Note: the PDK is modified. The flow below ran on IHP SG13G2 with a modified .lib file, in which the cells' delays, pin capacitances and power were randomly rescaled. The results are therefore not those of the original IHP SG13G2. The other PDK files (.lef, .gds, wire RC) are unchanged.

### src/rtl/axi4_lite_reg_slave.sv
// AXI4-Lite slave that ends the bus in a flat register file.
// AW and W are captured independently. The write commits on the edge where
// both are present. Byte lanes are written under WSTRB, and any address bit
// above the register index gives SLVERR. Reads take one handshake and then
// hold RDATA/RRESP until RREADY.
//
// Ports:
//   ACLK, ARESETN                  clock, async active-low reset
//   AWADDR/AWVALID/AWREADY         write address channel
//   WDATA/WSTRB/WVALID/WREADY      write data channel
//   BRESP/BVALID/BREADY            write response channel (00 OKAY, 10 SLVERR)
//   ARADDR/ARVALID/ARREADY         read address channel
//   RDATA/RRESP/RVALID/RREADY      read data channel
`timescale 1ns/1ps
module axi4_lite_reg_slave #(
   parameter int ADDR_WIDTH = 32,
   parameter int DATA_WIDTH = 32,
   parameter int NUM_REGS   = 16
) (
   input  logic                    ACLK,
   input  logic                    ARESETN,
   input  logic [ADDR_WIDTH-1:0]   AWADDR,
   input  logic                    AWVALID,
   output logic                    AWREADY,
   input  logic [DATA_WIDTH-1:0]   WDATA,
   input  logic [DATA_WIDTH/8-1:0] WSTRB,
   input  logic                    WVALID,
   output logic                    WREADY,
   output logic [1:0]              BRESP,
   output logic                    BVALID,
   input  logic                    BREADY,
   input  logic [ADDR_WIDTH-1:0]   ARADDR,
   input  logic                    ARVALID,
   output logic                    ARREADY,
   output logic [DATA_WIDTH-1:0]   RDATA,
   output logic [1:0]              RRESP,
   output logic                    RVALID,
   input  logic                    RREADY
);

   localparam int STRB_WIDTH = DATA_WIDTH / 8;
   localparam int OB         = $clog2(STRB_WIDTH);
   localparam int IW         = $clog2(NUM_REGS);
   localparam int TOP        = OB + IW;

   localparam logic [1:0] RESP_OKAY   = 2'b00;
   localparam logic [1:0] RESP_SLVERR = 2'b10;

   logic [DATA_WIDTH-1:0] regs [NUM_REGS];

   logic                  aw_held;
   logic [ADDR_WIDTH-1:0] aw_addr_q;
   logic                  w_held;
   logic [DATA_WIDTH-1:0] w_data_q;
   logic [STRB_WIDTH-1:0] w_strb_q;

   logic                  aw_hs;
   logic                  w_hs;
   logic                  ar_hs;
   logic                  commit;

   logic [ADDR_WIDTH-1:0] wr_addr;
   logic [DATA_WIDTH-1:0] wr_data;
   logic [STRB_WIDTH-1:0] wr_strb;
   logic [IW-1:0]         wr_idx;
   logic [IW-1:0]         rd_idx;
   logic                  wr_oor;
   logic                  rd_oor;

   // The byte-offset bits of both addresses are don't-care.
   logic unused_offset_bits;
   assign unused_offset_bits = ^{wr_addr[OB-1:0], ARADDR[OB-1:0]};

   // READY depends only on registered state. This keeps any VALID-to-READY
   // combinational loop out of the master.
   assign AWREADY = ARESETN & ~aw_held & ~BVALID;
   assign WREADY  = ARESETN & ~w_held  & ~BVALID;
   assign ARREADY = ARESETN & ~RVALID;

   assign aw_hs = AWVALID & AWREADY;
   assign w_hs  = WVALID  & WREADY;
   assign ar_hs = ARVALID & ARREADY;

   // Commit on the edge where the second half arrives, or on the edge where
   // both halves arrive together. The half that is not yet held comes from
   // the bus directly.
   assign commit  = (aw_held | aw_hs) & (w_held | w_hs);
   assign wr_addr = aw_held ? aw_addr_q : AWADDR;
   assign wr_data = w_held  ? w_data_q  : WDATA;
   assign wr_strb = w_held  ? w_strb_q  : WSTRB;

   assign wr_idx = wr_addr[TOP-1:OB];
   assign rd_idx = ARADDR[TOP-1:OB];
   assign wr_oor = |(wr_addr >> TOP);
   assign rd_oor = |(ARADDR  >> TOP);

   always_ff @(posedge ACLK or negedge ARESETN) begin
      if (!ARESETN) begin
         aw_held   <= 1'b0;
         aw_addr_q <= '0;
         w_held    <= 1'b0;
         w_data_q  <= '0;
         w_strb_q  <= '0;
      end else begin
         if (aw_hs) aw_addr_q <= AWADDR;
         if (w_hs) begin
            w_data_q <= WDATA;
            w_strb_q <= WSTRB;
         end
         if (commit) begin
            aw_held <= 1'b0;
            w_held  <= 1'b0;
         end else begin
            if (aw_hs) aw_held <= 1'b1;
            if (w_hs)  w_held  <= 1'b1;
         end
      end
   end

   always_ff @(posedge ACLK or negedge ARESETN) begin
      if (!ARESETN) begin
         BVALID <= 1'b0;
         BRESP  <= RESP_OKAY;
      end else if (commit) begin
         BVALID <= 1'b1;
         BRESP  <= wr_oor ? RESP_SLVERR : RESP_OKAY;
      end else if (BVALID && BREADY) begin
         BVALID <= 1'b0;
      end
   end

   always_ff @(posedge ACLK or negedge ARESETN) begin
      if (!ARESETN) begin
         for (int r = 0; r < NUM_REGS; r++) regs[r] <= '0;
      end else if (commit && !wr_oor) begin
         for (int i = 0; i < STRB_WIDTH; i++) begin
            if (wr_strb[i]) regs[wr_idx][8*i +: 8] <= wr_data[8*i +: 8];
         end
      end
   end

   // A read that lands on the commit edge samples regs before the
   // non-blocking write, so it returns the pre-write value.
   always_ff @(posedge ACLK or negedge ARESETN) begin
      if (!ARESETN) begin
         RVALID <= 1'b0;
         RRESP  <= RESP_OKAY;
         RDATA  <= '0;
      end else if (ar_hs) begin
         RVALID <= 1'b1;
         RRESP  <= rd_oor ? RESP_SLVERR : RESP_OKAY;
         RDATA  <= rd_oor ? '0 : regs[rd_idx];
      end else if (RVALID && RREADY) begin
         RVALID <= 1'b0;
      end
   end

endmodule

### config.mk
export PLATFORM = ihp-sg13g2
export DESIGN_NAME = axi4_lite_reg_slave
export DESIGN_NICKNAME = d
export VERILOG_FILES = /design/src/rtl/axi4_lite_reg_slave.sv
export SDC_FILE = /design/constraint.sdc
export NUM_CORES = 1
export LEC_CHECK = 0
export ABC_AREA = 0
export BUFFER_PORTS_ARGS = -buffer_cell sg13g2_buf_1
export CAP_MARGIN = 5
export CORE_UTILIZATION = 55
export CTS_CLUSTER_DIAMETER = 50
export DETAILED_ROUTE_END_ITERATION = 6
export LIB_FILES = /design/modified/sg13g2_stdcell_typ_1p20V_25C.lib
export PLACE_DENSITY = 0.79
export SYNTH_ARGS = -nofsm -noshare
export SYNTH_HDL_FRONTEND = slang
export SYNTH_SLANG_ARGS = --single-unit
### constraint.sdc
create_clock -name ACLK -period 3.1 [get_ports ACLK]
set_clock_uncertainty 0.2 [all_clocks]
set_input_delay 0.31 -clock ACLK [delete_from_list [all_inputs] [get_ports ACLK]]
set_output_delay 0.31 -clock ACLK [all_outputs]
set_load 0.05 [all_outputs]
### ihp-sg13g2_excerpts/config.mk
# Excerpt of ihp-sg13g2/config.mk
# A value set with ?= is a default, which the design's own settings replace.
export DONT_USE_CELLS += \
sg13g2_lgcp_1 \
sg13g2_sighold \
sg13g2_slgcp_1 \
sg13g2_dfrbp_2
export CORE_MARGIN ?= 17.5
export PLACE_DENSITY ?= 0.65
export MIN_ROUTING_LAYER    ?= Metal2
export MAX_ROUTING_LAYER    ?= Metal5
### ihp-sg13g2_excerpts/tech.lef
# Excerpt of ihp-sg13g2/lef/sg13g2_tech.lef
LAYER Metal2
  TYPE ROUTING ;
  DIRECTION VERTICAL ;
  PITCH 0.48 ;
  WIDTH 0.20 ;
END Metal2
LAYER Metal3
  TYPE ROUTING ;
  DIRECTION HORIZONTAL ;
  PITCH 0.42 ;
  WIDTH 0.20 ;
END Metal3
LAYER Metal4
  TYPE ROUTING ;
  DIRECTION VERTICAL ;
  PITCH 0.48 ;
  WIDTH 0.20 ;
END Metal4
LAYER Metal5
  TYPE ROUTING ;
  DIRECTION HORIZONTAL ;
  PITCH 0.42 ;
  WIDTH 0.20 ;
END Metal5
# Excerpt of ihp-sg13g2/lef/sg13g2_stdcell.lef
SITE CoreSite
  CLASS CORE ;
  SIZE 0.48 BY 3.78 ;
END CoreSite
### ihp-sg13g2_excerpts/setRC.tcl
# Excerpt of ihp-sg13g2/setRC.tcl
# kohm/um and pF/um, for estimates until the routed wires are extracted.
set_layer_rc -layer Metal2 -resistance 2.53519E-03 -capacitance 1.69121E-04
set_layer_rc -layer Metal3 -resistance 1.54329E-03 -capacitance 1.82832E-04
set_layer_rc -layer Metal4 -resistance 6.31424E-04 -capacitance 1.66454E-04
set_layer_rc -layer Metal5 -resistance 6.84051E-04 -capacitance 8.57431E-05
set_wire_rc -signal -resistance 2.07259E-03 -capacitance 1.73072E-04
set_wire_rc -clock -resistance 2.48603E-03 -capacitance 1.44812E-04
### ihp-sg13g2_excerpts/modified/cells.lib
/* modified .lib (not the original values) */
/* Excerpt of the modified library that the flow read. It holds, for a selection of cell families,
   the type with the most instances after synthesis of run 1. It also covers part of the worst setup
   path after layout of run 1. Some of that path's arcs have their delay table, with only the index
   points near the path's slews and loads. Where several tables fit an arc's edges, the slowest sets
   its delay; tables that set no delay on this path are left out. The other tables are samples, cut
   to their first index points. Everything else is left out. */
/* /design/modified/sg13g2_stdcell_typ_1p20V_25C.lib (modified) */
library (sg13g2_stdcell_typ_1p20V_25C) {
  delay_model : table_lookup;
  capacitive_load_unit (1,pf);
  leakage_power_unit : "1pW";
  time_unit : "1ns";
  voltage_unit : "1V";
  nom_voltage : 1.2;
  power_lut_template (POWER_7x7ds1) {
    variable_1 : input_transition_time;
    variable_2 : total_output_net_capacitance;
  }
  lu_table_template (TIMING_DELAY_7x7ds1) {
    variable_1 : input_net_transition;
    variable_2 : total_output_net_capacitance;
  }
  power_lut_template (passive_POWER_7x1ds1) {
    variable_1 : input_transition_time;
  }
  cell (sg13g2_a221oi_1) {
    area : 14.5152;
    pin (Y) {
      direction : "output";
      function : "!((A1*A2)+(B1*B2)+C1)";
      max_capacitance : 0.3;
      timing () {
        related_pin : "A2";
        timing_sense : negative_unate;
        timing_type : combinational;
        when : "(A1 * B1 * !B2 * !C1)";
        cell_rise (TIMING_DELAY_7x7ds1) {
          index_1 ("0.0186, 0.0966, 0.174");
          index_2 ("0.001, 0.0234");
          values ( \
            "0.160138, 0.429677", \
            "0.200999, 0.472234", \
            "0.228758, 0.50385" \
          );
        }
      }
    }
    pin (A1) {
      direction : "input";
      capacitance : 0.00252157;
    }
    pin (A2) {
      direction : "input";
      capacitance : 0.0025521;
    }
    pin (B1) {
      direction : "input";
      capacitance : 0.00248585;
    }
    pin (B2) {
      direction : "input";
      capacitance : 0.0025675;
    }
    pin (C1) {
      direction : "input";
      capacitance : 0.00242752;
    }
  }
  cell (sg13g2_a22oi_1) {
    area : 10.8486;
    cell_leakage_power : 243.014;
    pin (Y) {
      direction : "output";
      function : "!((A1*A2)+(B1*B2))";
      max_capacitance : 0.3;
    }
    pin (A1) {
      direction : "input";
      capacitance : 0.00263807;
    }
    pin (A2) {
      direction : "input";
      capacitance : 0.00263134;
    }
    pin (B1) {
      direction : "input";
      capacitance : 0.00258219;
    }
    pin (B2) {
      direction : "input";
      capacitance : 0.00256308;
    }
  }
  cell (sg13g2_and2_1) {
    area : 9.072;
    cell_leakage_power : 247.698;
    pin (X) {
      direction : "output";
      function : "(A*B)";
      max_capacitance : 0.3;
      timing () {
        related_pin : "A";
        timing_sense : positive_unate;
        timing_type : combinational;
        cell_rise (TIMING_DELAY_7x7ds1) {
          index_1 ("0.0186, 0.0966, 0.174");
          index_2 ("0.001, 0.0234, 0.039");
          values ( \
            "0.118673, 0.241797, 0.320025", \
            "0.176292, 0.301159, 0.379251", \
            "0.214104, 0.340449, 0.418946" \
          );
        }
      }
    }
    pin (A) {
      direction : "input";
      capacitance : 0.00269511;
    }
    pin (B) {
      direction : "input";
      capacitance : 0.00268829;
    }
  }
  cell (sg13g2_buf_1) {
    area : 7.2576;
    cell_leakage_power : 135.69;
    pin (X) {
      direction : "output";
      function : "A";
      max_capacitance : 0.3;
    }
    pin (A) {
      direction : "input";
      capacitance : 0.00167491;
    }
  }
  cell (sg13g2_buf_2) {
    area : 9.072;
    pin (X) {
      direction : "output";
      function : "A";
      max_capacitance : 0.6;
      timing () {
        related_pin : "A";
        timing_sense : positive_unate;
        timing_type : combinational;
        cell_fall (TIMING_DELAY_7x7ds1) {
          index_1 ("0.0186, 0.0966, 0.174");
          index_2 ("0.0468, 0.078");
          values ( \
            "0.178949, 0.230251", \
            "0.233818, 0.285243", \
            "0.271424, 0.323073" \
          );
        }
      }
    }
    pin (A) {
      direction : "input";
      capacitance : 0.00193825;
    }
  }
  cell (sg13g2_dfrbpq_1) {
    area : 48.9888;
    cell_leakage_power : 1087.4;
    pin (Q) {
      direction : "output";
      function : "IQ";
      max_capacitance : 0.3;
      timing () {
        related_pin : "CLK";
        timing_sense : non_unate;
        timing_type : rising_edge;
        cell_rise (TIMING_DELAY_7x7ds1) {
          index_1 ("0.0186, 0.0966");
          index_2 ("0.001, 0.0234");
          values ( \
            "0.164128, 0.232634", \
            "0.203577, 0.272687" \
          );
        }
      }
    }
    pin (CLK) {
      direction : "input";
      capacitance : 0.00193878;
      internal_power () {
        rise_power (passive_POWER_7x1ds1) {
          index_1 ("0.0186, 0.0966");
          values ( \
            "0.0129248, 0.0124728" \
          );
        }
      }
    }
    pin (D) {
      direction : "input";
      capacitance : 0.000993734;
    }
    pin (RESET_B) {
      direction : "input";
      capacitance : 0.00356066;
    }
    ff (IQ,IQN) {
      clear : "RESET_B'";
      clocked_on : "CLK";
      next_state : "D";
    }
  }
  cell (sg13g2_dlygate4sd3_1) {
    area : 16.3296;
    pin (X) {
      direction : "output";
      function : "A";
      max_capacitance : 0.3;
      timing () {
        related_pin : "A";
        timing_sense : positive_unate;
        timing_type : combinational;
        cell_rise (TIMING_DELAY_7x7ds1) {
          index_1 ("0.0186, 0.0966");
          index_2 ("0.001, 0.0234, 0.039");
          values ( \
            "0.503774, 0.617514, 0.682985", \
            "0.563077, 0.676872, 0.742225" \
          );
        }
      }
    }
    pin (A) {
      direction : "input";
      capacitance : 0.00111129;
    }
  }
  cell (sg13g2_inv_1) {
    area : 5.4432;
    cell_leakage_power : 127.896;
    pin (Y) {
      direction : "output";
      function : "!(A)";
      max_capacitance : 0.3;
      timing () {
        related_pin : "A";
        timing_sense : negative_unate;
        timing_type : combinational;
        cell_fall (TIMING_DELAY_7x7ds1) {
          index_1 ("0.0186, 0.0966, 0.174");
          index_2 ("0.001, 0.0234");
          values ( \
            "0.0316152, 0.114716", \
            "0.0630979, 0.187382", \
            "0.0801468, 0.241513" \
          );
        }
      }
    }
    pin (A) {
      direction : "input";
      capacitance : 0.0030395;
    }
  }
  cell (sg13g2_mux2_1) {
    area : 18.144;
    cell_leakage_power : 448.337;
    pin (X) {
      direction : "output";
      function : "(!S*A0)+(S*A1)";
      max_capacitance : 0.3;
      timing () {
        related_pin : "S";
        timing_sense : negative_unate;
        timing_type : combinational;
        when : "(A0 * !A1)";
        cell_fall (TIMING_DELAY_7x7ds1) {
          index_1 ("0.0966, 0.174, 0.3294");
          index_2 ("0.001, 0.0234, 0.039");
          values ( \
            "0.268308, 0.371275, 0.427824", \
            "0.301495, 0.404279, 0.46106", \
            "0.3491, 0.45203, 0.508655" \
          );
        }
      }
      internal_power () {
        related_pin : "S";
        rise_power (POWER_7x7ds1) {
          index_1 ("0.0186, 0.0966");
          index_2 ("0.001, 0.0234, 0.039");
          values ( \
            "0.00735218, 0.00766047, 0.00768274", \
            "0.0072782, 0.00757085, 0.00761816" \
          );
        }
      }
    }
    pin (A0) {
      direction : "input";
      capacitance : 0.00194638;
    }
    pin (A1) {
      direction : "input";
      capacitance : 0.00201923;
    }
    pin (S) {
      direction : "input";
      capacitance : 0.00353522;
    }
  }
  cell (sg13g2_nand2_1) {
    area : 7.2576;
    cell_leakage_power : 160.866;
    pin (Y) {
      direction : "output";
      function : "!(A*B)";
      max_capacitance : 0.3;
    }
    pin (A) {
      direction : "input";
      capacitance : 0.00242418;
    }
    pin (B) {
      direction : "input";
      capacitance : 0.00250162;
    }
  }
  cell (sg13g2_nand2_2) {
    area : 10.8864;
    pin (Y) {
      direction : "output";
      function : "!(A*B)";
      max_capacitance : 0.6;
      timing () {
        related_pin : "A";
        timing_sense : negative_unate;
        timing_type : combinational;
        cell_fall (TIMING_DELAY_7x7ds1) {
          index_1 ("0.0966, 0.174");
          index_2 ("0.001, 0.0468");
          values ( \
            "0.0939219, 0.327878", \
            "0.116687, 0.397277" \
          );
        }
      }
    }
    pin (A) {
      direction : "input";
      capacitance : 0.00469696;
    }
    pin (B) {
      direction : "input";
      capacitance : 0.00479903;
    }
  }
  cell (sg13g2_nor4_2) {
    area : 21.7728;
    cell_leakage_power : 395.079;
    pin (Y) {
      direction : "output";
      function : "!(A+B+C+D)";
      max_capacitance : 0.6;
      timing () {
        related_pin : "D";
        timing_sense : negative_unate;
        timing_type : combinational;
        cell_rise (TIMING_DELAY_7x7ds1) {
          index_1 ("0.0186, 0.0966, 0.174");
          index_2 ("0.001, 0.0468");
          values ( \
            "0.0933989, 0.509871", \
            "0.129806, 0.548296", \
            "0.156615, 0.589254" \
          );
        }
      }
      internal_power () {
        related_pin : "D";
        rise_power (POWER_7x7ds1) {
          index_1 ("0.0186, 0.0966");
          index_2 ("0.001, 0.0468, 0.078");
          values ( \
            "0.0089697, 0.00975228, 0.00973324", \
            "0.00858041, 0.00916863, 0.0092655" \
          );
        }
      }
    }
    pin (A) {
      direction : "input";
      capacitance : 0.00558611;
    }
    pin (B) {
      direction : "input";
      capacitance : 0.00554565;
    }
    pin (C) {
      direction : "input";
      capacitance : 0.0055019;
    }
    pin (D) {
      direction : "input";
      capacitance : 0.00536795;
    }
  }
  cell (sg13g2_o21ai_1) {
    area : 9.072;
    cell_leakage_power : 226.686;
    pin (Y) {
      direction : "output";
      function : "!((A1+A2)*B1)";
      max_capacitance : 0.3;
      timing () {
        related_pin : "A1";
        timing_sense : negative_unate;
        timing_type : combinational;
        cell_rise (TIMING_DELAY_7x7ds1) {
          index_1 ("0.0186, 0.0966, 0.174");
          index_2 ("0.001, 0.0234");
          values ( \
            "0.0735256, 0.24599", \
            "0.104883, 0.281635", \
            "0.125272, 0.312142" \
          );
        }
      }
    }
    pin (A1) {
      direction : "input";
      capacitance : 0.0028321;
    }
    pin (A2) {
      direction : "input";
      capacitance : 0.0028061;
    }
    pin (B1) {
      direction : "input";
      capacitance : 0.00269609;
    }
  }
  cell (sg13g2_or4_1) {
    area : 14.5152;
    cell_leakage_power : 296.621;
    pin (X) {
      direction : "output";
      function : "(A+B+C+D)";
      max_capacitance : 0.3;
      timing () {
        related_pin : "A";
        timing_sense : positive_unate;
        timing_type : combinational;
        cell_rise (TIMING_DELAY_7x7ds1) {
          index_1 ("0.0186, 0.0966");
          index_2 ("0.001, 0.0234");
          values ( \
            "0.074305, 0.15091", \
            "0.121693, 0.19813" \
          );
        }
      }
    }
    pin (A) {
      direction : "input";
      capacitance : 0.00196677;
    }
    pin (B) {
      direction : "input";
      capacitance : 0.00189783;
    }
    pin (C) {
      direction : "input";
      capacitance : 0.00187294;
    }
    pin (D) {
      direction : "input";
      capacitance : 0.00181054;
    }
  }
  cell (sg13g2_tielo) {
    area : 7.2576;
    cell_leakage_power : 69.9961;
    pin (L_LO) {
      direction : "output";
      function : "0";
    }
  }
}
The following results are with the modified .lib, not the original.
== Use of the excerpt's cells after synthesis of run 1 ==
Cells by type
  dfrbpq_1: count 616, total area 30177.1 um2
  mux2_1: count 613, total area 11122.3 um2
  a22oi_1: count 97, total area 1052.3 um2
  buf_1: count 84, total area 609.6 um2
  nor4_2: count 74, total area 1611.2 um2
  buf_2: count 63, total area 571.5 um2
  inv_1: count 40, total area 217.7 um2
  nand2_1: count 39, total area 283.0 um2
  nand2_2: count 20, total area 217.7 um2
  o21ai_1: count 11, total area 99.8 um2
  a221oi_1: count 3, total area 43.5 um2
  or4_1: count 2, total area 29.0 um2
  and2_1: count 2, total area 18.1 um2
  tielo: count 1, total area 7.3 um2
  other types (16): count 263, total area 7475.3 um2
  all cells: count 1928, total area 53535.6 um2

== Worst setup path after layout of run 1, arc by arc ==
With extracted wires. A load is pins plus wire; the timer also models wire resistance, so a delay can differ from the table's value at that load.
Launch
  path kind: input to register
  input arrival: 0.3100 ns
Arcs
  dlygate4sd3_1: arc A -> X, transitions rise -> rise, wire delay to the input 0.0000 ns, input transition 0.0001 ns, fanout 1, output load 0.0133 pF, cell delay 0.5518 ns
  buf_1: arc A -> X, transitions rise -> rise, wire delay to the input 0.0003 ns, input transition 0.1057 ns, fanout 3, output load 0.0188 pF, cell delay 0.2015 ns
  inv_1: arc A -> Y, transitions rise -> fall, wire delay to the input 0.0003 ns, input transition 0.1241 ns, fanout 1, output load 0.0052 pF, cell delay 0.0948 ns
  a221oi_1: arc A2 -> Y, transitions fall -> rise, wire delay to the input 0.0000 ns, input transition 0.0636 ns, fanout 2, output load 0.0142 pF, cell delay 0.3431 ns
  buf_1: arc A -> X, transitions rise -> rise, wire delay to the input 0.0002 ns, input transition 0.3215 ns, fanout 3, output load 0.0185 pF, cell delay 0.2711 ns
  nand2_2: arc A -> Y, transitions rise -> fall, wire delay to the input 0.0002 ns, input transition 0.1274 ns, fanout 2, output load 0.0209 pF, cell delay 0.2121 ns
  buf_2: arc A -> X, transitions fall -> fall, wire delay to the input 0.0009 ns, input transition 0.1699 ns, fanout 8, output load 0.0510 pF, cell delay 0.2759 ns
  nor4_2: arc D -> Y, transitions fall -> rise, wire delay to the input 0.0008 ns, input transition 0.1294 ns, fanout 2, output load 0.0203 pF, cell delay 0.3196 ns
  buf_2: arc A -> X, transitions rise -> rise, wire delay to the input 0.0005 ns, input transition 0.3577 ns, fanout 6, output load 0.0474 pF, cell delay 0.3434 ns
  mux2_1: arc S -> X, transitions rise -> fall, wire delay to the input 0.0022 ns, input transition 0.1555 ns, fanout 1, output load 0.0037 pF, cell delay 0.3058 ns
At the end point
  arrival time: 3.2346 ns
  data required time: 3.2563 ns
  path slack: 0.0218 ns

The following results are with the modified .lib, not the original.
==> run_summary.xml, run 1 <==
<?xml version="1.0" encoding="UTF-8"?>
<metrics>
  <group name="die">
    <metric name="dieArea" unit="mm²">0.120</metric>
    <metric name="initial_utilization" unit="%">55.4</metric>
    <metric name="design.core.area" unit="mm²">0.0966</metric>
    <metric name="placementRows" unit="">82</metric>
    <metric name="design.portCount" unit="">148</metric>
    <metric name="die_h" unit="µm">347</metric>
    <metric name="well_tap_count" unit="">0</metric>
    <metric name="chipWidth" unit="µm">347</metric>
  </group>
  <group name="clock_tree">
    <metric name="path_clk_slew" unit="ns">0.03</metric>
    <metric name="tritoncts.num_buffers" unit="">110</metric>
    <metric name="clock_latency" unit="ns">0.49</metric>
    <metric name="clock_sinks" unit="">616</metric>
    <metric name="clk_root_buffer_cell" unit="">buf_16</metric>
    <metric name="cts_max_level" unit="">4</metric>
    <metric name="cts.path.max_buffers" unit="">3</metric>
    <metric name="cts_tree" unit="">built</metric>
  </group>
  <group name="worst_setup_path">
    <metric name="timing.setup.critical_path_class" unit="">in -&gt; reg</metric>
    <metric name="critical_path_sink_type" unit="">register</metric>
    <metric name="timing.critical_path.from_type" unit="">input pin</metric>
    <metric name="critical_path_peak_fanout" unit="">8</metric>
    <metric name="worstPathRequired" unit="ns">3.26</metric>
    <metric name="worst_ep_arrival_time" unit="ns">3.23</metric>
  </group>
  <group name="hold_path">
    <metric name="min_path_type" unit="">reg -&gt; reg</metric>
  </group>
  <group name="timing">
    <metric name="report.final.hold_viol_count" unit="">0</metric>
    <metric name="drv_slew" unit="">0</metric>
    <metric name="drv_fanout" unit="">1</metric>
    <metric name="relSlewSlack" unit="%">80.0</metric>
    <metric name="finalSetupViolations" unit="">0</metric>
    <metric name="max_freq" unit="MHz">325</metric>
    <metric name="timing_worst_slew_pin_value" unit="ns">0.500</metric>
    <metric name="setup_tns" unit="ns">0</metric>
    <metric name="crit_share_post_route" unit="%">99.3</metric>
    <metric name="finalCriticalPeriod" unit="ns">3.08</metric>
  </group>
  <group name="placement">
    <metric name="port_buffers" unit="">141</metric>
    <metric name="hpwlAfterDp" unit="mm">71.2</metric>
    <metric name="postPlaceCellArea" unit="mm²">0.0545</metric>
    <metric name="globalplace.congestion" unit="">0.477</metric>
  </group>
  <group name="finish">
    <metric name="num_antenna_cells" unit="">0</metric>
    <metric name="flow.area_growth_from_synthesis" unit="%">15.5</metric>
    <metric name="finalCoreUtilization" unit="%">64.1</metric>
    <metric name="layout-drive-gt1-share" unit="%">14.8</metric>
    <metric name="nNetsFinal" unit="">2559</metric>
    <metric name="layout.cell_area.non_filler" unit="mm²">0.0619</metric>
  </group>
  <group name="synth">
    <metric name="yosysUniqueCellTypes" unit="">30</metric>
    <metric name="synth_sequential_area_ratio" unit="%">56.4</metric>
    <metric name="postSynthAreaPerCell" unit="µm²">27.8</metric>
    <metric name="synth-main-ff-cell" unit="">dfrbpq_1</metric>
    <metric name="netlist_area" unit="mm²">0.0535</metric>
    <metric name="synthCells" unit="">1928</metric>
    <metric name="ffs_latches_synth" unit="">616</metric>
    <metric name="ys.warnings.count" unit="">1</metric>
  </group>
  <group name="power_and_ir_drop">
    <metric name="ir_drop" unit="µV">10500</metric>
    <metric name="ratio_of_total_power_to_cell_area" unit="mW/mm²">367</metric>
    <metric name="leakage" unit="nW">3680</metric>
  </group>
  <group name="route">
    <metric name="detail_route.first_pass.iterations" unit="">5</metric>
    <metric name="vias_per_cell" unit="">7.25</metric>
    <metric name="count_of_unresolved_drc_violations_after_routing" unit="">0</metric>
    <metric name="routed_wire_length" unit="mm">99.8</metric>
    <metric name="drt.antenna.violating_nets" unit="">0</metric>
    <metric name="vias" unit="">18100</metric>
    <metric name="first_iter_violations" unit="">1028</metric>
    <metric name="detail_route.wl_per_cell" unit="µm">40.0</metric>
  </group>
  <group name="grt">
    <metric name="grt_start_max_net_pins" unit="">17</metric>
    <metric name="gr-usage-all-layers" unit="%">10.6</metric>
    <metric name="antenna_found_initial" unit="">0</metric>
    <metric name="grt_pass1_vias" unit="">19600</metric>
    <metric name="wire_length_of_the_first_global_routing_pass" unit="mm">150</metric>
    <metric name="gr-total-overflow" unit="">0</metric>
  </group>
  <group name="flow_run">
    <metric name="number_of_max_cap_violations" unit="">0</metric>
  </group>
  <group name="status">
    <metric name="outcome" unit="">finished, violations left</metric>
    <metric name="violations" unit="">fanout limit</metric>
  </group>
</metrics>
[layout make-up]
type                    count  area (µm²)
flip-flops and latches    616       30200
multi-input cells        1030       19800
repair buffers            652        5990
clock inverters            25         163
clock buffers             132        5530
fillers                  4075       34700
inverters                  40         218
tie cells                   2        14.5
[metrics by stage]
stage	total power, mW	worst slack, ns	std cells	hold WS [ns]
2_1_floorplan	14.6	0.647	1929	0.154
3_3_place_gp	15.0	-0.0554	2250	0.129
3_5_place_dp	15.1	-0.155	2250	0.131
4_1_cts	22.7	0.00956	2477	0.144
5_1_grt	23.2	-0.0614	2497	0.180
6_report	22.7	0.0218	2497	0.149
[registers in the layout, summed over array words and instances, names as in the netlist]
name,count
BRESP,1
aw_held,1
RDATA,32
BVALID,1
aw_addr_q,30
regs,512
w_held,1
w_strb_q,4
RVALID,1
w_data_q,32
RRESP,1
[synth_stat cells (3+ instances only)]
cell,number,area [µm²]
dfrbpq_1,616,30200
a221oi_1,3,43.5
buf_8,67,1580
nand2_1,39,283
nand4_1,3,32.7
mux2_1,613,11100
nand3b_1,4,50.8
inv_1,40,218
buf_1,84,610
nand2b_1,4,36.3
nor2_1,7,50.8
buf_4,20,290
buf_16,7,318
nand2_2,20,218
o21ai_1,11,99.8
nor4_1,7,76.2
nor4_2,74,1610
mux4_1,128,4880
nor3_1,4,36.3
nor2b_1,3,27.2
buf_2,63,572
a22oi_1,97,1050
[worst max-delay path, stage by stage]
cell	delay [ns]
dlygate4sd3_1	0.55
buf_1	0.20
inv_1	0.09
a221oi_1	0.34
buf_1	0.27
nand2_2	0.21
buf_2	0.28
nor4_2	0.32
buf_2	0.34
mux2_1	0.31
[path summary, 6_finish.rpt]
| path | startpoint | end | slack, ns | cells after the start |
|---|---|---|---|---|
| min | BRESP[1] | BRESP[1] | 0.15 | 2 |
| max reg2reg | aw_addr_q[17] | regs[330] | 0.08 | 8 |
| min reg2reg | BRESP[1] | BRESP[1] | 0.15 | 2 |
| max in group asynchronous | ARESETN | w_data_q[21] | 0.76 | 7 |
| max | WVALID | regs[124] | 0.02 | 10 |
| min in group asynchronous | ARESETN | regs[260] | 0.79 | 4 |
[cells by family (layout without fill, tap and decap cells)]
kind of cell / after synthesis / after routing / share of synthesized area (%)
flops: 616 / 616 / 56.4
mux: 741 / 741 / 29.9
simple gates: 175 / 175 / 4.73
compound gates: 114 / 114 / 2.30
other cells: 1 / 2 / 0.0136
buf+inv: 281 / 849 / 6.70
[layout by cell type (no fill, tap or decap), drive strengths merged, types with 4 or more instances in the layout]
cell / instances
nand2b: 6
dlygate4sd3: 70
a22oi: 97
o21ai: 11
nor2: 7
dfrbpq: 616
nand2: 59
mux2: 613
mux4: 128
nand3b: 4
buf: 714
nor3: 4
inv: 65
nor4: 81
[what timing repair did]
action | 4_1_cts | 5_1_grt
hold endpoints to repair | 70 | 0
hold buffers | 70 | 0
endpoints found under the setup margin | 0 | 444
resized for setup | 0 | 66
setup buffers | 0 | 20
[per-layer routing]
metal	vias to the layer above	share of wire (%)	global-route usage, %	routed length [µm]
Metal5	-	0.045	0	45
Metal2	8875	53	26.4	53300
Metal3	386	43	16.5	43200
Metal4	9	3.2	0.410	3160
Metal1	8840	-	-	-
[report_power, final]
part	switching (mW)	internal [mW]
logic	0.921	0.700
clock network	2.07	5.57
registers	0.165	13.3
total	3.16	19.5
(Power assumes the default switching activity.)
==> run 2, diff against run 1 <==
Settings changed: CAP_MARGIN 5 to not set, PLACE_DENSITY 0.79 to 0.82.
Clock period 3.1 ns to 2.8 ns, I/O delays scaled along.
The following results are with the modified .lib, not the original.
==> run 2 against run 1 <==
Against the previous run: the flow finishes with violations (fanout limit, setup timing); register-to-register slack worse by 0.19 ns; non-clock buffer count up 52; combinational power up 20%; final area up 2.4%; worst setup slack worse by 0.13 ns; wire length up 8.3%; total power up 12%; via count up 5.9%; sequential cell count unchanged; core utilization up 1.5 points; final cell count up 2.6%.
==> run_summary.xml, run 2 (same netlist as run 1, synthesis figures left out) <==
<?xml version="1.0" encoding="UTF-8"?>
<metrics>
  <group name="grt">
    <metric name="gr-usage-all-layers" unit="%">11.1</metric>
    <metric name="wire_length_of_the_first_global_routing_pass" unit="mm">157</metric>
    <metric name="global_route.usage.metal2" unit="%">28.8</metric>
    <metric name="grt-busiest-layer" unit="">Metal2</metric>
    <metric name="grt_start_max_net_pins" unit="">17</metric>
    <metric name="gr-usage-metal4" unit="%">0.476</metric>
    <metric name="grt_util_metal3" unit="%">16.5</metric>
    <metric name="antenna_found_initial" unit="">0</metric>
    <metric name="gr-total-overflow" unit="">0</metric>
    <metric name="grt_pass1_vias" unit="">20200</metric>
  </group>
  <group name="die">
    <metric name="dieArea" unit="mm²">0.120</metric>
    <metric name="placementRows" unit="">82</metric>
    <metric name="well_tap_count" unit="">0</metric>
    <metric name="initial_utilization" unit="%">55.4</metric>
    <metric name="die_h" unit="µm">347</metric>
    <metric name="design.core.area" unit="mm²">0.0966</metric>
    <metric name="chipWidth" unit="µm">347</metric>
    <metric name="design.portCount" unit="">148</metric>
  </group>
  <group name="clock_tree">
    <metric name="clock_latency" unit="ns">0.49</metric>
    <metric name="cts.path.max_buffers" unit="">3</metric>
    <metric name="clock_sinks" unit="">616</metric>
    <metric name="cts_tree" unit="">built</metric>
    <metric name="path_clk_slew" unit="ns">0.03</metric>
    <metric name="cts_max_level" unit="">4</metric>
    <metric name="clk_root_buffer_cell" unit="">buf_16</metric>
    <metric name="tritoncts.num_buffers" unit="">113</metric>
  </group>
  <group name="power_and_ir_drop">
    <metric name="power.share.sequential" unit="%">58.4</metric>
    <metric name="ir_drop" unit="µV">13400</metric>
    <metric name="power.net_switching" unit="mW">3.71</metric>
    <metric name="total_power" unit="mW">25.5</metric>
    <metric name="clock_power_share" unit="%">34.0</metric>
    <metric name="ratio_of_total_power_to_cell_area" unit="mW/mm²">403</metric>
    <metric name="internal-power" unit="mW">21.8</metric>
    <metric name="pwr-share-comb" unit="%">7.6</metric>
    <metric name="netSwitchingFraction" unit="%">14.6</metric>
    <metric name="leakage" unit="nW">3670</metric>
  </group>
  <group name="finish">
    <metric name="layout.cell_area.non_filler" unit="mm²">0.0633</metric>
    <metric name="layout-drive-gt1-share" unit="%">17.5</metric>
    <metric name="largest_reg_flops" unit="">512</metric>
    <metric name="num_antenna_cells" unit="">0</metric>
    <metric name="finalCoreUtilization" unit="%">65.6</metric>
    <metric name="largest-register" unit="">regs</metric>
    <metric name="nNetsFinal" unit="">2614</metric>
    <metric name="layout_common_cells" unit="">dfrbpq_1, mux2_1, buf_1</metric>
    <metric name="flow.area_growth_from_synthesis" unit="%">18.3</metric>
    <metric name="final-instance-count-excl-fill" unit="">2563</metric>
    <metric name="reg_top3" unit="">regs x512, RDATA x32, w_data_q x32</metric>
  </group>
  <group name="worst_setup_path">
    <metric name="worst_ep_arrival_time" unit="ns">3.07</metric>
    <metric name="critical_path.max_stage_delay" unit="ns">0.46</metric>
    <metric name="worstPathRequired" unit="ns">2.96</metric>
    <metric name="crit-reg2reg-capture" unit="">regs[361]</metric>
    <metric name="timing.critical_path.slowest_stage_cell" unit="">mux2_2</metric>
    <metric name="reg2reg_launch_point" unit="">aw_held</metric>
    <metric name="timing.reg2reg.setup_slack" unit="ns">-0.11</metric>
    <metric name="r2r_cells" unit="">9</metric>
    <metric name="critical_path_peak_fanout" unit="">8</metric>
    <metric name="worst_path_most_repeated_cell" unit="">buf_8</metric>
    <metric name="timing.critical_path.from_type" unit="">input pin</metric>
    <metric name="timing.setup.critical_path_class" unit="">in -&gt; reg</metric>
    <metric name="critical_path_sink_type" unit="">register</metric>
    <metric name="path_cells" unit="">dlygate4sd2_1 -&gt; nor4_2 -&gt; nand4_1 -&gt; mux2_2 -&gt; buf_8 -&gt; buf_8 -&gt; nor4_2 -&gt; buf_2 -&gt; buf_8 -&gt; mux2_1</metric>
  </group>
  <group name="route">
    <metric name="detail_route.wl_per_cell" unit="µm">42.2</metric>
    <metric name="vias_per_cell" unit="">7.48</metric>
    <metric name="drt.antenna.violating_nets" unit="">0</metric>
    <metric name="vias" unit="">19200</metric>
    <metric name="count_of_unresolved_drc_violations_after_routing" unit="">0</metric>
    <metric name="first_iter_violations" unit="">1226</metric>
    <metric name="routed_wire_length" unit="mm">108</metric>
    <metric name="detail_route.first_pass.iterations" unit="">5</metric>
  </group>
  <group name="timing">
    <metric name="timing_worst_slew_pin_value" unit="ns">0.540</metric>
    <metric name="finalSetupViolations" unit="">80</metric>
    <metric name="post_route_setup_slack" unit="ns">-0.111</metric>
    <metric name="setup_tns" unit="ns">-3.31</metric>
    <metric name="finalCriticalPeriod" unit="ns">2.91</metric>
    <metric name="rsz0062_at_grt" unit="">true</metric>
    <metric name="relSlewSlack" unit="%">78.5</metric>
    <metric name="drv_slew" unit="">0</metric>
    <metric name="report.final.hold_viol_count" unit="">0</metric>
    <metric name="max_freq" unit="MHz">344</metric>
    <metric name="hold_slack" unit="ns">0.142</metric>
    <metric name="crit_share_post_route" unit="%">104</metric>
    <metric name="drv_fanout" unit="">1</metric>
  </group>
  <group name="placement">
    <metric name="globalplace.congestion" unit="">0.486</metric>
    <metric name="post-place-ws" unit="ns">-0.686</metric>
    <metric name="dpl.cell_count" unit="">2275</metric>
    <metric name="hpwlAfterDp" unit="mm">72.3</metric>
    <metric name="postPlaceCellArea" unit="mm²">0.0547</metric>
    <metric name="port_buffers" unit="">141</metric>
  </group>
  <group name="hold_path">
    <metric name="min_path_type" unit="">reg -&gt; reg</metric>
    <metric name="hold_end" unit="">RRESP[1]</metric>
    <metric name="hold_sp" unit="">RRESP[1]</metric>
    <metric name="worst_hold_path.num_cells" unit="">2</metric>
  </group>
  <group name="flow_run">
    <metric name="number_of_max_cap_violations" unit="">0</metric>
  </group>
  <group name="status">
    <metric name="outcome" unit="">finished, violations left</metric>
    <metric name="violations" unit="">fanout limit, setup timing</metric>
  </group>
</metrics>
[run 2: power by group through the flow]
| stage | clock network (mW) | logic [mW] | registers (mW) |
|---|---|---|---|
| 2_1_floorplan | 0 | 1.23 | 15.0 |
| 3_3_place_gp | 0 | 1.64 | 15.0 |
| 3_5_place_dp | 0 | 1.71 | 15.0 |
| 4_1_cts | 8.63 | 1.84 | 14.9 |
| 5_1_grt | 9.01 | 2.11 | 14.9 |
| 6_report | 8.68 | 1.94 | 14.9 |
[run 2: how the worst max path moves through the flow]
stage / end / from / slack, ns / cells past startpoint
4_1_cts: regs[475] / aw_addr_q[20] / -0.0009 / 8
3_5_place_dp: regs[178] / ARESETN / -0.69 / 9
6_report: regs[264] / AWADDR[19] / -0.11 / 10
5_1_grt: regs[269] / AWADDR[19] / -0.22 / 10
3_3_place_gp: regs[210] / ARESETN / -0.61 / 9
2_1_floorplan: RDATA[10] / RVALID / 0.35 / 8
[run 2: what timing repair did]
item	CTS	global route
hold endpoints to repair	69	0
pin swaps	30	57
cloned	0	0
hold buffers	69	0
setup buffers	29	22
resized for setup	105	99
setup endpoints to repair	511	528
[run 2: layout make-up]
class | instances | area (µm²)
Timing Repair Buffer | 704 | 7310
Clock buffer | 144 | 5650
Clock inverter | 27 | 172
Fill cell | 3793 | 33200
Tie cell | 2 | 14.5
Inverter | 40 | 218
Multi-Input combinational cell | 1030 | 19800
Sequential cell | 616 | 30200
[run 2: routing by layer]
metal	vias to the layer above	wire [µm]
Metal1	8979	-
Metal2	9499	59300
Metal3	691	43500
Metal4	4	5180
Metal5	-	42
[run 2: worst max-delay path: cells and delay by family]
kind	cells	cell delay [ns]
muxes	2	0.71
buffers and inverters	5	1.06
and+or+nand+nor	3	1.01
==> run 3, diff against run 2 <==
Settings changed: CORE_ASPECT_RATIO set to 0.7.
The following results are with the modified .lib, not the original.
==> run 3 against run 2 <==
Against the previous run: the run still ends with fanout limit, setup timing unresolved; clock-buffer cell count down 19; largest power group unchanged; total power fell by 2.4%; sequential share of layout area is 0.47 points higher; final cell count is 2.1% lower; final area shrank 0.97%; largest cell class unchanged.
==> run_summary.xml, run 3 (same netlist as run 1, synthesis figures left out) <==
<?xml version="1.0" encoding="UTF-8"?>
<metrics>
  <group name="status">
    <metric name="outcome" unit="">finished, violations left</metric>
    <metric name="violations" unit="">fanout limit, setup timing</metric>
  </group>
  <group name="worst_setup_path">
    <metric name="critical_path_sink_type" unit="">register</metric>
    <metric name="worst_ep_arrival_time" unit="ns">3.02</metric>
    <metric name="timing.critical_path.from_type" unit="">register</metric>
    <metric name="timing.setup.critical_path_class" unit="">reg -&gt; reg</metric>
    <metric name="crit-reg2reg-capture" unit="">regs[83]</metric>
    <metric name="timing.reg2reg.setup_slack" unit="ns">-0.08</metric>
    <metric name="reg2reg_launch_point" unit="">aw_held</metric>
    <metric name="critical_path_peak_fanout" unit="">8</metric>
    <metric name="worstPathRequired" unit="ns">2.93</metric>
    <metric name="r2r_cells" unit="">11</metric>
  </group>
  <group name="grt">
    <metric name="gr-total-overflow" unit="">0</metric>
    <metric name="grt_start_max_net_pins" unit="">17</metric>
    <metric name="gr-usage-all-layers" unit="%">11.0</metric>
    <metric name="wire_length_of_the_first_global_routing_pass" unit="mm">157</metric>
    <metric name="grt_pass1_vias" unit="">20000</metric>
    <metric name="antenna_found_initial" unit="">0</metric>
  </group>
  <group name="clock_tree">
    <metric name="cts_max_level" unit="">4</metric>
    <metric name="cts_tree" unit="">built</metric>
    <metric name="clock_latency" unit="ns">0.47</metric>
    <metric name="cts.path.max_buffers" unit="">3</metric>
    <metric name="clk_root_buffer_cell" unit="">buf_16</metric>
    <metric name="tritoncts.num_buffers" unit="">99</metric>
    <metric name="path_clk_slew" unit="ns">0.03</metric>
    <metric name="clock_sinks" unit="">616</metric>
  </group>
  <group name="route">
    <metric name="vias_per_cell" unit="">7.35</metric>
    <metric name="metal4_wirelength" unit="mm">2.96</metric>
    <metric name="first_iter_violations" unit="">1074</metric>
    <metric name="detail_route.wl_per_cell" unit="µm">42.7</metric>
    <metric name="detail_route.wirelength.metal2" unit="mm">54.8</metric>
    <metric name="drt.antenna.violating_nets" unit="">0</metric>
    <metric name="maxUsedRoutingLayer" unit="">Metal5</metric>
    <metric name="count_of_unresolved_drc_violations_after_routing" unit="">0</metric>
    <metric name="metal3_wirelength" unit="mm">49.3</metric>
    <metric name="detail_route.first_pass.iterations" unit="">5</metric>
    <metric name="vias" unit="">18500</metric>
    <metric name="routed_wire_length" unit="mm">107</metric>
  </group>
  <group name="power_and_ir_drop">
    <metric name="power.share.sequential" unit="%">59.8</metric>
    <metric name="pwr-share-comb" unit="%">7.6</metric>
    <metric name="leakage" unit="nW">3630</metric>
    <metric name="ir_drop" unit="µV">6710</metric>
    <metric name="ratio_of_total_power_to_cell_area" unit="mW/mm²">397</metric>
    <metric name="internal-power" unit="mW">21.4</metric>
    <metric name="clock_power_share" unit="%">32.6</metric>
    <metric name="netSwitchingFraction" unit="%">14.2</metric>
    <metric name="power.net_switching" unit="mW">3.53</metric>
  </group>
  <group name="timing">
    <metric name="crit_share_post_route" unit="%">103</metric>
    <metric name="drv_slew" unit="">0</metric>
    <metric name="post_route_setup_slack" unit="ns">-0.0841</metric>
    <metric name="max_freq" unit="MHz">347</metric>
    <metric name="rsz0062_at_grt" unit="">true</metric>
    <metric name="finalCriticalPeriod" unit="ns">2.88</metric>
    <metric name="drv_fanout" unit="">1</metric>
    <metric name="relSlewSlack" unit="%">80.1</metric>
    <metric name="timing_worst_slew_pin_value" unit="ns">0.498</metric>
    <metric name="report.final.hold_viol_count" unit="">0</metric>
    <metric name="finalSetupViolations" unit="">42</metric>
  </group>
  <group name="die">
    <metric name="design.core.area" unit="mm²">0.0957</metric>
    <metric name="die_h" unit="µm">296</metric>
    <metric name="placementRows" unit="">68</metric>
    <metric name="initial_utilization" unit="%">55.9</metric>
    <metric name="chipWidth" unit="µm">408</metric>
    <metric name="design.portCount" unit="">148</metric>
    <metric name="dieArea" unit="mm²">0.121</metric>
    <metric name="well_tap_count" unit="">0</metric>
  </group>
  <group name="finish">
    <metric name="num_antenna_cells" unit="">0</metric>
    <metric name="layout_common_cells" unit="">mux2_1, dfrbpq_1, buf_1</metric>
    <metric name="final-instance-count-excl-fill" unit="">2510</metric>
    <metric name="final_common_cell" unit="">mux2_1</metric>
    <metric name="largest-register" unit="">regs</metric>
    <metric name="fillCellCount" unit="">3788</metric>
    <metric name="finalCoreUtilization" unit="%">65.5</metric>
    <metric name="reg_top3" unit="">regs x512, RDATA x32, w_data_q x32</metric>
    <metric name="multi_input_area" unit="mm²">0.0198</metric>
    <metric name="nNetsFinal" unit="">2585</metric>
    <metric name="layout-drive-gt1-share" unit="%">16.3</metric>
    <metric name="flow.area_growth_from_synthesis" unit="%">17.1</metric>
    <metric name="layout.cell_area.non_filler" unit="mm²">0.0627</metric>
    <metric name="largest_reg_flops" unit="">512</metric>
    <metric name="area.sequential" unit="mm²">0.0302</metric>
  </group>
  <group name="placement">
    <metric name="port_buffers" unit="">141</metric>
    <metric name="postPlaceCellArea" unit="mm²">0.0546</metric>
    <metric name="globalplace.congestion" unit="">0.521</metric>
    <metric name="hpwlAfterDp" unit="mm">74.1</metric>
    <metric name="dpl.cell_count" unit="">2267</metric>
  </group>
  <group name="hold_path">
    <metric name="min_path_type" unit="">in -&gt; reg</metric>
    <metric name="worst_hold_path.num_cells" unit="">3</metric>
    <metric name="hold_end" unit="">aw_addr_q[5]</metric>
    <metric name="hold_sp" unit="">AWADDR[5]</metric>
  </group>
  <group name="flow_run">
    <metric name="number_of_max_cap_violations" unit="">0</metric>
  </group>
</metrics>
run 3: cell count changes in the layout (fill, tap and decap cells not counted), moves of 2 or more:
| cell | previous run | this run |
|---|---|---|
| buf_2 | 122 | 103 |
| buf_8 | 87 | 75 |
| dfrbpq_1 | 612 | 610 |
| dfrbpq_2 | 4 | 6 |
| inv_1 | 55 | 44 |
| inv_2 | 11 | 4 |
run 3: layout make-up:
cell class	count	share of cell area, %
flip-flops and latches	616	48.1
inverters	40	0.347
clock buffers	125	8.43
multi-input cells	1030	31.5
repair buffers	689	11.5
clock inverters	8	0.0810
tie cells	2	0.0231
run 3: how the worst max path moves through the flow:
stage	startpoint	end	slack, ns	cells after the start
3_3_place_gp	ARESETN	RDATA[26]	-0.74	10
5_1_grt	aw_held	regs[83]	-0.17	11
6_report	aw_held	regs[83]	-0.08	11
4_1_cts	aw_addr_q[15]	regs[463]	0.0006	8
3_5_place_dp	ARESETN	RDATA[26]	-0.72	10
2_1_floorplan	RVALID	RDATA[10]	0.35	8
run 3: worst max-delay path, cell delays in order (launching register included):
cell and delay [ns]:
dfrbpq_2 0.25, buf_8 0.15, buf_2 0.15, nand2b_1 0.24, o21ai_1 0.25, buf_1 0.21
nand2_2 0.14, buf_2 0.21, nor4_2 0.24, buf_2 0.27, buf_8 0.18, mux2_1 0.25
run 3: per-stage QoR:
stage / worst slack [ns] / hold WS, ns / setup TNS [ns] / power [mW]
after global routing: -0.173 / 0.0487 / -9.68 / 25.4
after global placement: -0.735 / 0.142 / -148.76 / 16.6
final: -0.0841 / 0.0499 / -1.11 / 24.9
after detailed placement: -0.715 / 0.148 / -196.15 / 16.7
after CTS: 0.000570 / 0.00758 / 0 / 24.8
after floorplan: 0.347 / 0.154 / 0 / 16.2
run 3: layer usage:
layer,up-vias,GRT usage [%]
Metal5,-,0
Metal4,8,0.199
Metal3,418,18.7
Metal2,9145,25.6
Metal1,8883,-
run 3: what timing repair did:
item,CTS,global route
pin swaps,12,52
setup endpoints to repair,523,520
hold buffers,67,0
setup buffers,9,34
resized for setup,104,88
hold endpoints to repair,67,0
run 3: power by group through the flow:
| stage | Combinational, mW | Clock (mW) | Sequential (mW) |
|---|---|---|---|
| after global routing | 2.05 | 8.44 | 14.9 |
| final | 1.89 | 8.12 | 14.9 |
| after floorplan | 1.23 | 0 | 15.0 |
| after global placement | 1.63 | 0 | 15.0 |
| after CTS | 1.81 | 8.11 | 14.9 |
| after detailed placement | 1.71 | 0 | 15.0 |
